[src/rtl/shared_reg_arbiter_amisha.sv]
// shared_reg_arbiter_amisha
// Round-robin arbiter in front of a single shared WIDTH-bit register.
// At most one requester writes per cycle. A requester that wins while
// holding its lock keeps exclusive ownership until the lock drops.
module shared_reg_arbiter_amisha #(
    parameter int N_REQ = 4,
    parameter int WIDTH = 8
) (
    input  logic                     clk_amisha,
    input  logic                     rst_n_amisha,
    input  logic [N_REQ-1:0]         req_amisha,
    input  logic [N_REQ-1:0]         lock_amisha,
    input  logic [N_REQ*WIDTH-1:0]   d_amisha,
    output logic [WIDTH-1:0]         q_amisha,
    output logic [N_REQ-1:0]         gnt_amisha,
    output logic                     wr_ack_amisha,
    output logic                     busy_amisha,
    output logic [$clog2(N_REQ)-1:0] owner_amisha
);

    localparam int PW = $clog2(N_REQ);
    localparam logic [PW:0] NREQ_C = (PW+1)'(N_REQ);

    typedef enum logic [0:0] {
        ST_IDLE  = 1'b0,
        ST_OWNED = 1'b1
    } state_t;

    state_t            state_q;
    logic [PW-1:0]     ptr_q;
    logic [PW-1:0]     owner_q;
    logic [WIDTH-1:0]  q_q;
    logic [N_REQ-1:0]  gnt_q;
    logic              wr_ack_q;
    logic              busy_q;

    logic              found_d;
    logic [PW-1:0]     win_d;
    logic [PW:0]       idx_d;
    logic [WIDTH-1:0]  win_data_d;
    logic [WIDTH-1:0]  own_data_d;

    // Advance a requester index by one, wrapping at N_REQ.
    function automatic logic [PW-1:0] inc_mod(input logic [PW-1:0] v);
        logic [PW:0] s;
        s = {1'b0, v} + {{PW{1'b0}}, 1'b1};
        if (s >= NREQ_C) begin
            s = {(PW+1){1'b0}};
        end else begin
            s = s;
        end
        return s[PW-1:0];
    endfunction

    // One-hot decode of a requester index.
    function automatic logic [N_REQ-1:0] onehot(input logic [PW-1:0] v);
        logic [N_REQ-1:0] r;
        r = {N_REQ{1'b0}};
        r[v] = 1'b1;
        return r;
    endfunction

    // Round-robin search: first requester at or after the pointer, wrapping.
    always_comb begin
        found_d = 1'b0;
        win_d   = {PW{1'b0}};
        idx_d   = {(PW+1){1'b0}};
        for (int k = 0; k < N_REQ; k++) begin
            idx_d = {1'b0, ptr_q} + (PW+1)'(k);
            if (idx_d >= NREQ_C) begin
                idx_d = idx_d - NREQ_C;
            end else begin
                idx_d = idx_d;
            end
            if (!found_d && req_amisha[idx_d[PW-1:0]]) begin
                found_d = 1'b1;
                win_d   = idx_d[PW-1:0];
            end else begin
                found_d = found_d;
            end
        end
    end

    // Data slices of the arbitration winner and of the current owner.
    always_comb begin
        win_data_d = d_amisha[win_d*WIDTH +: WIDTH];
        own_data_d = d_amisha[owner_q*WIDTH +: WIDTH];
    end

    // Ownership FSM together with the shared register and its registered status.
    always_ff @(posedge clk_amisha or negedge rst_n_amisha) begin
        if (!rst_n_amisha) begin
            state_q  <= ST_IDLE;
            ptr_q    <= {PW{1'b0}};
            owner_q  <= {PW{1'b0}};
            q_q      <= {WIDTH{1'b0}};
            gnt_q    <= {N_REQ{1'b0}};
            wr_ack_q <= 1'b0;
            busy_q   <= 1'b0;
        end else begin
            gnt_q    <= {N_REQ{1'b0}};
            wr_ack_q <= 1'b0;
            case (state_q)
                ST_IDLE: begin
                    if (found_d) begin
                        q_q      <= win_data_d;
                        gnt_q    <= onehot(win_d);
                        wr_ack_q <= 1'b1;
                        owner_q  <= win_d;
                        if (lock_amisha[win_d]) begin
                            // Lock taken on the granting edge; pointer frozen.
                            state_q <= ST_OWNED;
                            busy_q  <= 1'b1;
                        end else begin
                            ptr_q <= inc_mod(win_d);
                        end
                    end else begin
                        ptr_q <= ptr_q;
                    end
                end
                ST_OWNED: begin
                    // Only the owner is served; everyone else waits.
                    if (req_amisha[owner_q]) begin
                        q_q      <= own_data_d;
                        gnt_q    <= onehot(owner_q);
                        wr_ack_q <= 1'b1;
                    end else begin
                        q_q <= q_q;
                    end
                    if (!lock_amisha[owner_q]) begin
                        state_q <= ST_IDLE;
                        busy_q  <= 1'b0;
                        ptr_q   <= inc_mod(owner_q);
                    end else begin
                        busy_q <= 1'b1;
                    end
                end
                default: begin
                    state_q <= ST_IDLE;
                    busy_q  <= 1'b0;
                end
            endcase
        end
    end

    assign q_amisha      = q_q;
    assign gnt_amisha    = gnt_q;
    assign wr_ack_amisha = wr_ack_q;
    assign busy_amisha   = busy_q;
    assign owner_amisha  = owner_q;

endmodule
[config.mk]
export PLATFORM = ihp-sg13g2
export DESIGN_NAME = shared_reg_arbiter_amisha
export DESIGN_NICKNAME = d
export VERILOG_FILES = /design/src/rtl/shared_reg_arbiter_amisha.sv
export SDC_FILE = /design/constraint.sdc
export NUM_CORES = 1
export LEC_CHECK = 0
export BUFFER_PORTS_ARGS = -buffer_cell sg13g2_buf_4
export CORE_MARGIN = 20
export CORE_UTILIZATION = 50
export CTS_BUF_LIST = sg13g2_buf_16
export DETAILED_ROUTE_END_ITERATION = 8
export PLACE_DENSITY_LB_ADDON = 0.15
export SYNTH_ARGS = -nofsm -noshare
export SYNTH_HDL_FRONTEND = slang
export SYNTH_SLANG_ARGS = --single-unit
[constraint.sdc]
create_clock -name clk_amisha -period 2.7 [get_ports clk_amisha]
set_input_delay 0.54 -clock clk_amisha [delete_from_list [all_inputs] [get_ports clk_amisha]]
set_output_delay 0.54 -clock clk_amisha [all_outputs]
set_load 0.05 [all_outputs]
==> out/qor.txt, run 1 <==
FF-to-FF path depth: 6
CTS tree: done
post-synth net total: 204
outcome: complete, no violations
post-synthesis sequential area ratio: 34.6%
# hold bufs at CTS: 0
Multi-input gate area: 1600 um^2
GP Congestion: 0.528
final hold viol count: 0
CP delay by family, top: simple AND/OR/NAND/NOR gates
synth unique cells: 27
final cell count without fillers: 230
VDD IR-drop max: 5.10 mV
vias post-DR: 1700
achievable frequency: 546 MHz
slowest cell delay on critical path: 240 ps
required time of the critical path: 2700 ps
yosys warns: 1
initial DRC count: 161
post_cts resized: 0
Initial Utilization: 54.1%
Ant. Diodes: 0
total track usage: 8.13%
clk root buf: buf_16
setup TNS: 0 ps
Slew @ Worst Pin: 443 ps
pre-CTS WS: 767 ps
Synth Instances: 162
fin. max-slew vios: 0
CTS buffer count: 5
clock skew: 1.17 ps
first-pass GRT wire length: 11100 um
Core Region: 4960 um^2
clk slew on worst S/H paths: 20 ps
Buf+Inv Stages, Crit Path: 3
Worst Hold Depth: 2
Mapped Avg Cell Area: 16.6 um^2
hold_sp: q_amisha[6]$_DFFE_PN0P_
routed wl Metal3: 3170 um
share of cells above drive strength 1: 28.7%
port buffer count: 57
Hold EP: q_amisha[6]$_DFFE_PN0P_
CP Class: primary input to flip-flop
DP Cell Count: 224
vias in the first global route: 1601
# Taps: 0
routed wire length: 7540 um
Hold Path Class: flip-flop to flip-flop
Clock Path Buffers: 2
antenna-violating nets left: 0
CP Launch Type: primary input
Die ar.: 12800 um^2
wire per inst: 32.8 um
Reg-to-Reg End: ptr_q[1]$_DFFE_PN0P_
Register Area: 931 um^2
I/O pin count: 58
FF-to-FF Start: ptr_q[1]$_DFFE_PN0P_
Post-Syn Area: 2690 um^2
routing usage on Metal3: 11.6%
LEAKAGE: 112 nW
Vias per Instance: 7.39
unrepaired setup endpoints after global routing: false
Setup crit end kind: flip-flop
GR Util Metal4: 1.07%
antenna violations before repair: 0
busiest grt layer: Metal2
Yosys reg bits: 19
drt first pass iters: 4
htree depth: 2
crit path max fanout: 8
chip height: 113 um
period utilisation layout: 67.8%
worst setup margin: 869 ps
final setup vio count: 0
Sink Count: 19
Setup Fix Bufs, Post-CTS: 0
Die Wd: 113 um
pins over their fanout limit: 0
R2R setup slack: 1230 ps
FP Rows: 18
dpl hpwl: 6060 um
fillcell total: 200
critical-path cell list: buf_4 -> buf_1 -> or2_1 -> nand4_1 -> nand2_1 -> buf_1 -> nand4_1 -> o21ai_1 -> o21ai_1
max-cap viol count: 0
Critical Path Slowest Stage Cell: buf_1
Skew-Pair Late Insertion Delay: 130 ps
GRT overflow: 0
largest net degree at the start of global routing: 9
Metal2 usage: 21.2%
Final #Nets: 273
CP arrival: 1830 ps
Synth-to-Final Area Change: 40.3%
Metal2 Routed Length: 3360 um
PwrDens: 562 nW/um^2
crit path time final: 1830 ps
Metal4 routed WL: 967 um
drt drc: 0
max_slew headroom: 82.3%
==> sequential cells by signal (all words and copies together) (netlist names) <==
signal and cells:
busy_amisha 1, gnt_amisha 4, owner_amisha 2, ptr_q 2
q_amisha 8, state_q 1, wr_ack_amisha 1
==> worst max path at each step <==
| stage | slack, ps | endpoint | cells past startpoint | from |
|---|---|---|---|---|
| 2_1_floorplan | 1270 | q_amisha[5]$_DFFE_PN0P_ | 7 | req_amisha[1] |
| 3_3_place_gp | 840 | q_amisha[4]$_DFFE_PN0P_ | 9 | req_amisha[3] |
| 3_5_place_dp | 770 | q_amisha[0]$_DFFE_PN0P_ | 9 | req_amisha[3] |
| 4_1_cts | 900 | ptr_q[0]$_DFFE_PN0P_ | 9 | req_amisha[3] |
| 5_1_grt | 790 | ptr_q[0]$_DFFE_PN0P_ | 9 | req_amisha[3] |
| 6_report | 870 | ptr_q[1]$_DFFE_PN0P_ | 9 | req_amisha[3] |
==> layer usage <==
layer	part of all wire (%)	vias up
Metal5	0.64	-
Metal1	-	774
Metal3	42	160
Metal4	13	6
Metal2	44	760
==> cells by family after synthesis <==
| logic type | count (synthesis) | synth area share (%) |
|---|---|---|
| AND/OR/NAND/NOR | 50 | 17.7 |
| AO/OA/AOI/OAI | 46 | 18.4 |
| multiplexers | 23 | 23.0 |
| buffers and inverters | 23 | 5.74 |
| flip-flops | 19 | 34.6 |
| XOR/XNOR | 1 | 0.540 |
==> worst register-to-register path, stage delays in order, from the launching register on <==
cell and delay [ps]:
dfrbpq_1 260, nand2_1 90, a221oi_1 400, o21ai_1 210, and2_1 130, a221oi_1 170
o21ai_1 90
==> power by group <==
part	switching (mW)	total, mW	internal (mW)
clock network	0.0948	0.365	0.270
logic	0.610	1.10	0.489
registers	0.0710	0.655	0.584
==> cells in the mapped netlist <==
cell      number  area, um^2
o21ai_1       15         136
buf_1          5        36.3
a22oi_1       10         108
mux2_1        13         236
or2_1          4        36.3
nor2_1         3        21.8
nor3_1         2        18.1
and4_1         1        14.5
a221oi_1       7         102
a21o_1         6        76.2
and2_1         3        27.2
a21oi_1        8        72.6
nor2b_1        1        9.07
inv_1         14        76.2
buf_4          1        14.5
mux4_1        10         381
nand3b_1       3        38.1
nor4_2         1        21.8
dfrbpq_1      19         931
nand3_1        6        54.4
nand2b_1       6        54.4
buf_2          3        27.2
or3_1          1        12.7
nor2_2         3        32.7
nand4_1        5        54.4
xor2_1         1        14.5
nand2_1       11        79.8
==> metrics by stage <==
| step | area, um^2 | hold WS [ps] | total power, mW | util (%) |
|---|---|---|---|---|
| after floorplan | 2690 | 314 | 1.41 | - |
| after global placement | 3540 | 277 | 1.71 | 71.3 |
| after detailed placement | 3540 | 281 | 1.74 | 71.3 |
| after CTS | 3770 | 287 | 2.12 | 76.0 |
| after global routing | 3770 | 303 | 2.21 | 76.0 |
| final | 3770 | 285 | 2.12 | 76.0 |
==> layout by cell type (no fill, tap or decap) <==
master,count
a21o_1,6
a21oi_1,8
a221oi_1,7
a22oi_1,10
and2_1,3
and4_1,1
buf_1,14
buf_16,5
buf_4,57
dfrbpq_1,19
inv_1,15
mux2_1,13
mux4_1,10
nand2_1,11
nand2b_1,6
nand3_1,6
nand3b_1,3
nand4_1,5
nor2_1,3
nor2_2,3
nor2b_1,1
nor3_1,2
nor4_2,1
o21ai_1,15
or2_1,4
or3_1,1
xor2_1,1
==> cell type report <==
class | count | area share [%]
clock buffers | 5 | 6.02
clock inverters | 1 | 0.144
inverters | 14 | 2.02
multi-input cells | 120 | 42.5
flip-flops and latches | 19 | 24.7
repair buffers | 71 | 24.6
Power figures use the tool's default switching activity.
==> run 2, diff against run 1 <==
- ABC_AREA: default -> 1
- CORE_UTILIZATION: 50 -> 48
- clock period: 2.7 -> 1.5 ns (I/O delays scaled with it)
==> out/qor.txt, run 2 <==
CTS tree: done
yosys warns: 1 (unchanged)
fillcell total: 288 (+44%)
Synth-to-Final Area Change: 53.0%
final hold viol count: 0 (unchanged)
required time of the critical path: 1520 ps (-1180 ps)
routed wl Metal3: 3620 um (+14%)
max layer used: Metal4
Design Area, Final: 4570 um^2 (+21%)
share of cells above drive strength 1: 33.3% (+4.6 points)
Die Wd: 119 um (+4.9%)
htree depth: 2 (unchanged)
hold_ws: 294 ps (+8.36 ps)
drt first pass iters: 4 (unchanged)
Clock Path Buffers: 2 (unchanged)
antenna violations before repair: 0 (unchanged)
drt drc: 0 (unchanged)
unrepaired setup endpoints after global routing: true
final setup vio count: 7 (+7)
# Taps: 0 (unchanged)
clk root buf: buf_16
chip height: 119 um (+4.9%)
Largest register FFs: 8 (unchanged)
clock skew: 3.28 ps (+2.10 ps)
Synth top cells by count: nand2_1 (92), a21oi_1 (26), inv_1 (22), nor2_1 (22), dfrbpq_1 (19)
routed wire length: 8530 um (+13%)
wire per inst: 23.3 um (-29%)
Die ar.: 14100 um^2 (+10%)
CP Launch Type: flip-flop
most common cell in the synthesized netlist: nand2_1
fin. max-slew vios: 0 (unchanged)
Vias per Instance: 5.77 (-22%)
achievable frequency: 656 MHz
CTS buffer count: 5 (unchanged)
Final #Nets: 409 (+50%)
post-synth net total: 303 (+49%)
pins over their fanout limit: 0 (unchanged)
Mapped Avg Cell Area: 11.4 um^2 (-31%)
initial DRC count: 150 (-6.8%)
Multi-input gate area: 1940 um^2 (+21%)
dpl hpwl: 6500 um (+7.3%)
CP arrival: 1540 ps (-290 ps)
Skew-Pair Late Insertion Delay: 140 ps (about the same)
crit path max fanout: 8 (unchanged)
# hold bufs at CTS: 0 (unchanged)
Metal2 Routed Length: 4340 um (+29%)
GRT overflow: 0 (unchanged)
GP Congestion: 0.518 (-1.8%)
Synth Instances: 261 (+61%)
synth unique cells: 26 (-3.7%)
prevailing post-synth register cell: dfrbpq_1
Area contributors post-synth: dfrbpq_1 (31%), nand2_1 (22%), a21oi_1 (7.9%)
cell taking the most area after synthesis: dfrbpq_1
R2R setup slack: -20 ps (-1250 ps)
worst setup margin: -23.4 ps (-893 ps)
violated checks: setup timing
Setup crit end kind: flip-flop
antenna-violating nets left: 0 (unchanged)
total track usage: 8.20% (+0.065 points)
port buffer count: 57 (unchanged)
Slew @ Worst Pin: 202 ps (-241 ps)
max_slew headroom: 92.0% (+9.6 points)
Core Region: 5950 um^2 (+20%)
largest net degree at the start of global routing: 9 (unchanged)
Metal4 routed WL: 568 um (-41%)
crit path time final: 1520 ps
Initial Utilization: 50.2% (-3.9 points)
most frequent cells in the layout: nand2_1 (77), buf_4 (58), buf_1 (33)
Register Area: 933 um^2 (+0.19%)
vias in the first global route: 2090 (+31%)
commonest non-fill, non-tap cell in the layout: nand2_1
vias post-DR: 2113 (+24%)
CP Class: flip-flop to flip-flop
Yosys reg bits: 19 (unchanged)
post-synthesis sequential area ratio: 31.2% (-3.5 points)
first-pass GRT wire length: 13000 um (+17%)
post-layout util: 76.8% (+0.85 points)
Sink Count: 19 (unchanged)
Post-Syn Area: 2990 um^2 (+11%)
clk slew on worst S/H paths: 20 ps (about the same)
FP Rows: 20 (+2)
max-cap viol count: 0 (unchanged)
area share of the largest cell type after synthesis: 31.2% (-3.5 points)
placed inst area: 4060 um^2 (+15%)
outcome: complete, but fails checks
period utilisation layout: 102%
Ant. Diodes: 0 (unchanged)
Hold Path Class: flip-flop to flip-flop
I/O pin count: 58 (unchanged)
## run 2: per-stage QoR
step,TNS (ps),instances,setup slack [ps]
2_1_floorplan,0,261,90.6
3_3_place_gp,-50.1,345,-22.6
3_5_place_dp,-339,345,-50.7
4_1_cts,0,351,13.8
5_1_grt,-1270,366,-122
6_report,-84.7,366,-23.4
## run 2: path summary, 6_finish.rpt
check,from,end,depth (start not counted)
setup / recovery,ptr_q[0]$_DFFE_PN0P_,q_amisha[2]$_DFFE_PN0P_,13
hold / removal,q_amisha[5]$_DFFE_PN0P_,q_amisha[5]$_DFFE_PN0P_,2
setup reg to reg,ptr_q[0]$_DFFE_PN0P_,q_amisha[2]$_DFFE_PN0P_,13
hold reg to reg,q_amisha[5]$_DFFE_PN0P_,q_amisha[5]$_DFFE_PN0P_,2
max in group asynchronous,rst_n_amisha,gnt_amisha[1]$_DFF_PN0_,2
min in group asynchronous,rst_n_amisha,owner_amisha[0]$_DFFE_PN0P_,1
## run 2: timing repair
action,4_1_cts,5_1_grt
setup buffers,0,16
endpoints found under the setup margin,0,13
resized for setup,0,40
## run 2: cell families (layout without fill, tap and decap cells)
| family | Yosys count | in the layout | share of synthesized area, % |
|---|---|---|---|
| AND/OR/NAND/NOR | 160 | 160 | 43.1 |
| AO/OA/AOI/OAI | 51 | 51 | 17.6 |
| XOR/XNOR | 2 | 2 | 0.972 |
| buffers and inverters | 29 | 134 | 7.17 |
| flip-flops | 19 | 19 | 31.2 |
## run 2: final cells by class
type | count | share of cell area, %
inverter | 25 | 3.53
timing repair buffer | 103 | 28.6
clock buffer | 5 | 4.96
sequential | 19 | 20.4
multi-input combinational | 213 | 42.4
clock inverter | 1 | 0.119
## run 2: layer usage
layer | track usage (%) | vias up
Metal5 | 0 | -
Metal4 | 0 | 0
Metal3 | 12.8 | 92
Metal2 | 21.1 | 927
Metal1 | - | 1094
## run 2: worst max-delay path: stages, from the launching register on
cell and delay, ps:
dfrbpq_2 200, buf_8 90, xnor2_1 170, buf_1 120
nand4_1 150, buf_1 110, nand3_1 60, buf_2 100
nor2_2 50, buf_8 90, a22oi_1 90, nand3_1 100
nand2_1 40, nand2_1 50
Power of run 2 is not shown: default switching activity piles up to over one toggle a cycle in this logic, so the estimate is an artifact.
==> run 3, diff against run 2 <==
- CORE_MARGIN: 20 -> default
- CTS_BUF_LIST: sg13g2_buf_16 -> sg13g2_buf_8 sg13g2_buf_16
- SETUP_SLACK_MARGIN: default -> 0.3
==> out/qor.txt, run 3 (synthesis gave the netlist of run 2 again) <==
GP Congestion: 0.521 (+0.70%)
routed wl Metal3: 3660 um (+0.97%)
Ant. Diodes: 0 (unchanged)
initial DRC count: 72 (-52%)
R2R setup slack: 30 ps (+50 ps)
routed wire length: 8120 um (-4.9%)
final setup vio count: 0 (-7)
FP Rows: 20 (unchanged)
Synth-to-Final Area Change: 51.6%
most frequent cells in the layout: nand2_1 (66), buf_4 (58), buf_1 (36)
I/O pin count: 58 (unchanged)
GRT overflow: 0 (unchanged)
unrepaired setup endpoints after global routing: true
CTS tree: done
period utilisation layout: 98.0% (-3.5 points)
dpl hpwl: 6270 um (-3.6%)
Hold Path Class: flip-flop to flip-flop
Die Wd: 114 um (-4.2%)
achievable frequency: 680 MHz (+3.6%)
antenna-violating nets left: 0 (unchanged)
final hold viol count: 0 (unchanged)
htree depth: 2 (unchanged)
pins over their fanout limit: 0 (unchanged)
Skew-Pair Late Insertion Delay: 140 ps (about the same)
FF-to-FF Start: ptr_q[0]$_DFFE_PN0P_
Slew @ Worst Pin: 236 ps (+34.4 ps)
crit path time final: 1470 ps (-53.2 ps)
Hold EP: q_amisha[0]$_DFFE_PN0P_
FF-to-FF path depth: 16 (+3)
antenna violations before repair: 0 (unchanged)
hold_sp: q_amisha[0]$_DFFE_PN0P_
drt first pass iters: 4 (unchanged)
wire per inst: 21.9 um (-6.2%)
clk slew on worst S/H paths: 30 ps (about the same)
largest net degree at the start of global routing: 9 (unchanged)
Metal2 Routed Length: 4180 um (-3.8%)
share of cells above drive strength 1: 36.9% (+3.6 points)
chip height: 114 um (-4.2%)
Largest register FFs: 8 (unchanged)
Initial Utilization: 50.5% (+0.31 points)
placed inst area: 4060 um^2 (unchanged)
Worst Hold Depth: 2 (unchanged)
Reg-to-Reg End: ptr_q[0]$_DFFE_PN0P_
outcome: complete, no violations
vias post-DR: 2129 (+0.76%)
first-pass GRT wire length: 12800 um (-1.8%)
fin. max-slew vios: 0 (unchanged)
drt drc: 0 (unchanged)
Die ar.: 13000 um^2 (-8.2%)
max_slew headroom: 90.6% (-1.4 points)
clk root buf: buf_8
vias in the first global route: 2115 (+1.2%)
max-cap viol count: 0 (unchanged)
total track usage: 8.70% (+0.50 points)
fillcell total: 287 (-0.35%)
Setup crit end kind: flip-flop
port buffer count: 57 (unchanged)
Core Region: 5910 um^2 (-0.61%)
Vias per Instance: 5.74 (-0.60%)
Sink Count: 19 (unchanged)
# Taps: 0 (unchanged)
CP Launch Type: flip-flop
commonest non-fill, non-tap cell in the layout: nand2_1
clock skew: 4.49 ps (+1.22 ps)
Design Area, Final: 4530 um^2 (-0.95%)
Clock Path Buffers: 2 (unchanged)
required time of the critical path: 1520 ps (about the same)
Metal4 routed WL: 281 um (-51%)
Multi-input gate area: 1990 um^2 (+2.6%)
crit path max fanout: 5 (-3)
Register Area: 938 um^2 (+0.58%)
Final #Nets: 412 (+0.73%)
CTS buffer count: 5 (unchanged)
CP arrival: 1490 ps (-50 ps)
CP Class: flip-flop to flip-flop
==> run 3: repair_timing <==
item                                    in CTS  in global routing
pin swaps                                   23                 18
setup buffers                               16                  5
hold buffers                                 0                  0
gates resized for setup                     27                 16
endpoints found under the setup margin      16                 18
==> run 3: worst max path at each step <==
stage	slack, ps	start	end	depth (start not counted)
2_1_floorplan	160	ptr_q[0]$_DFFE_PN0P_	ptr_q[0]$_DFFE_PN0P_	14
3_3_place_gp	-6	req_amisha[3]	ptr_q[0]$_DFFE_PN0P_	15
3_5_place_dp	-40	req_amisha[3]	ptr_q[0]$_DFFE_PN0P_	15
4_1_cts	70	ptr_q[0]$_DFFE_PN0P_	ptr_q[0]$_DFFE_PN0P_	12
5_1_grt	-120	ptr_q[0]$_DFFE_PN0P_	ptr_q[0]$_DFFE_PN0P_	13
6_report	30	ptr_q[0]$_DFFE_PN0P_	ptr_q[0]$_DFFE_PN0P_	16
==> run 3: final cells by class <==
| class | instances | area share, % |
|---|---|---|
| Inverter | 25 | 3.37 |
| Multi-Input combinational cell | 213 | 43.9 |
| Clock inverter | 3 | 0.361 |
| Sequential cell | 19 | 20.7 |
| Timing Repair Buffer | 106 | 29.0 |
| Clock buffer | 5 | 2.61 |
==> run 3: metal layers <==
| layer | up-vias | global-route usage (%) | share of wire, % |
|---|---|---|---|
| Metal5 | - | 0 | 0 |
| Metal4 | 0 | 0 | 3.5 |
| Metal3 | 71 | 14.3 | 45 |
| Metal2 | 954 | 21.3 | 51 |
| Metal1 | 1104 | - | - |
==> run 3: critical path, stage by stage (launching register included) <==
cell      delay (ps)
dfrbpq_2         240
buf_8            100
xor2_1           140
nand2_2           80
nand2_2           60
buf_1             80
buf_1             70
nand2_1           50
nand2_1           50
a21oi_2           70
nand3_1           50
nand2_1           70
nor2_2           100
nand2_2           80
nand2_2           40
nand2b_1          60
nand2_1           30
==> run 3: through the flow <==
step / std cells / setup TNS (ps) / utilization [%] / hold slack [ps] / worst slack [ps]
final: 371 / 0 / 76.5 / 293 / 29.8
after global routing: 371 / -927 / 76.5 / 314 / -116
after CTS: 366 / 0 / 75.0 / 299 / 67.7
after detailed placement: 342 / -192 / 68.7 / 286 / -36.9
after global placement: 342 / -9.56 / 68.7 / 286 / -5.96
after floorplan: 261 / 0 / - / 347 / 158
Power of run 3 is left out for the same reason.
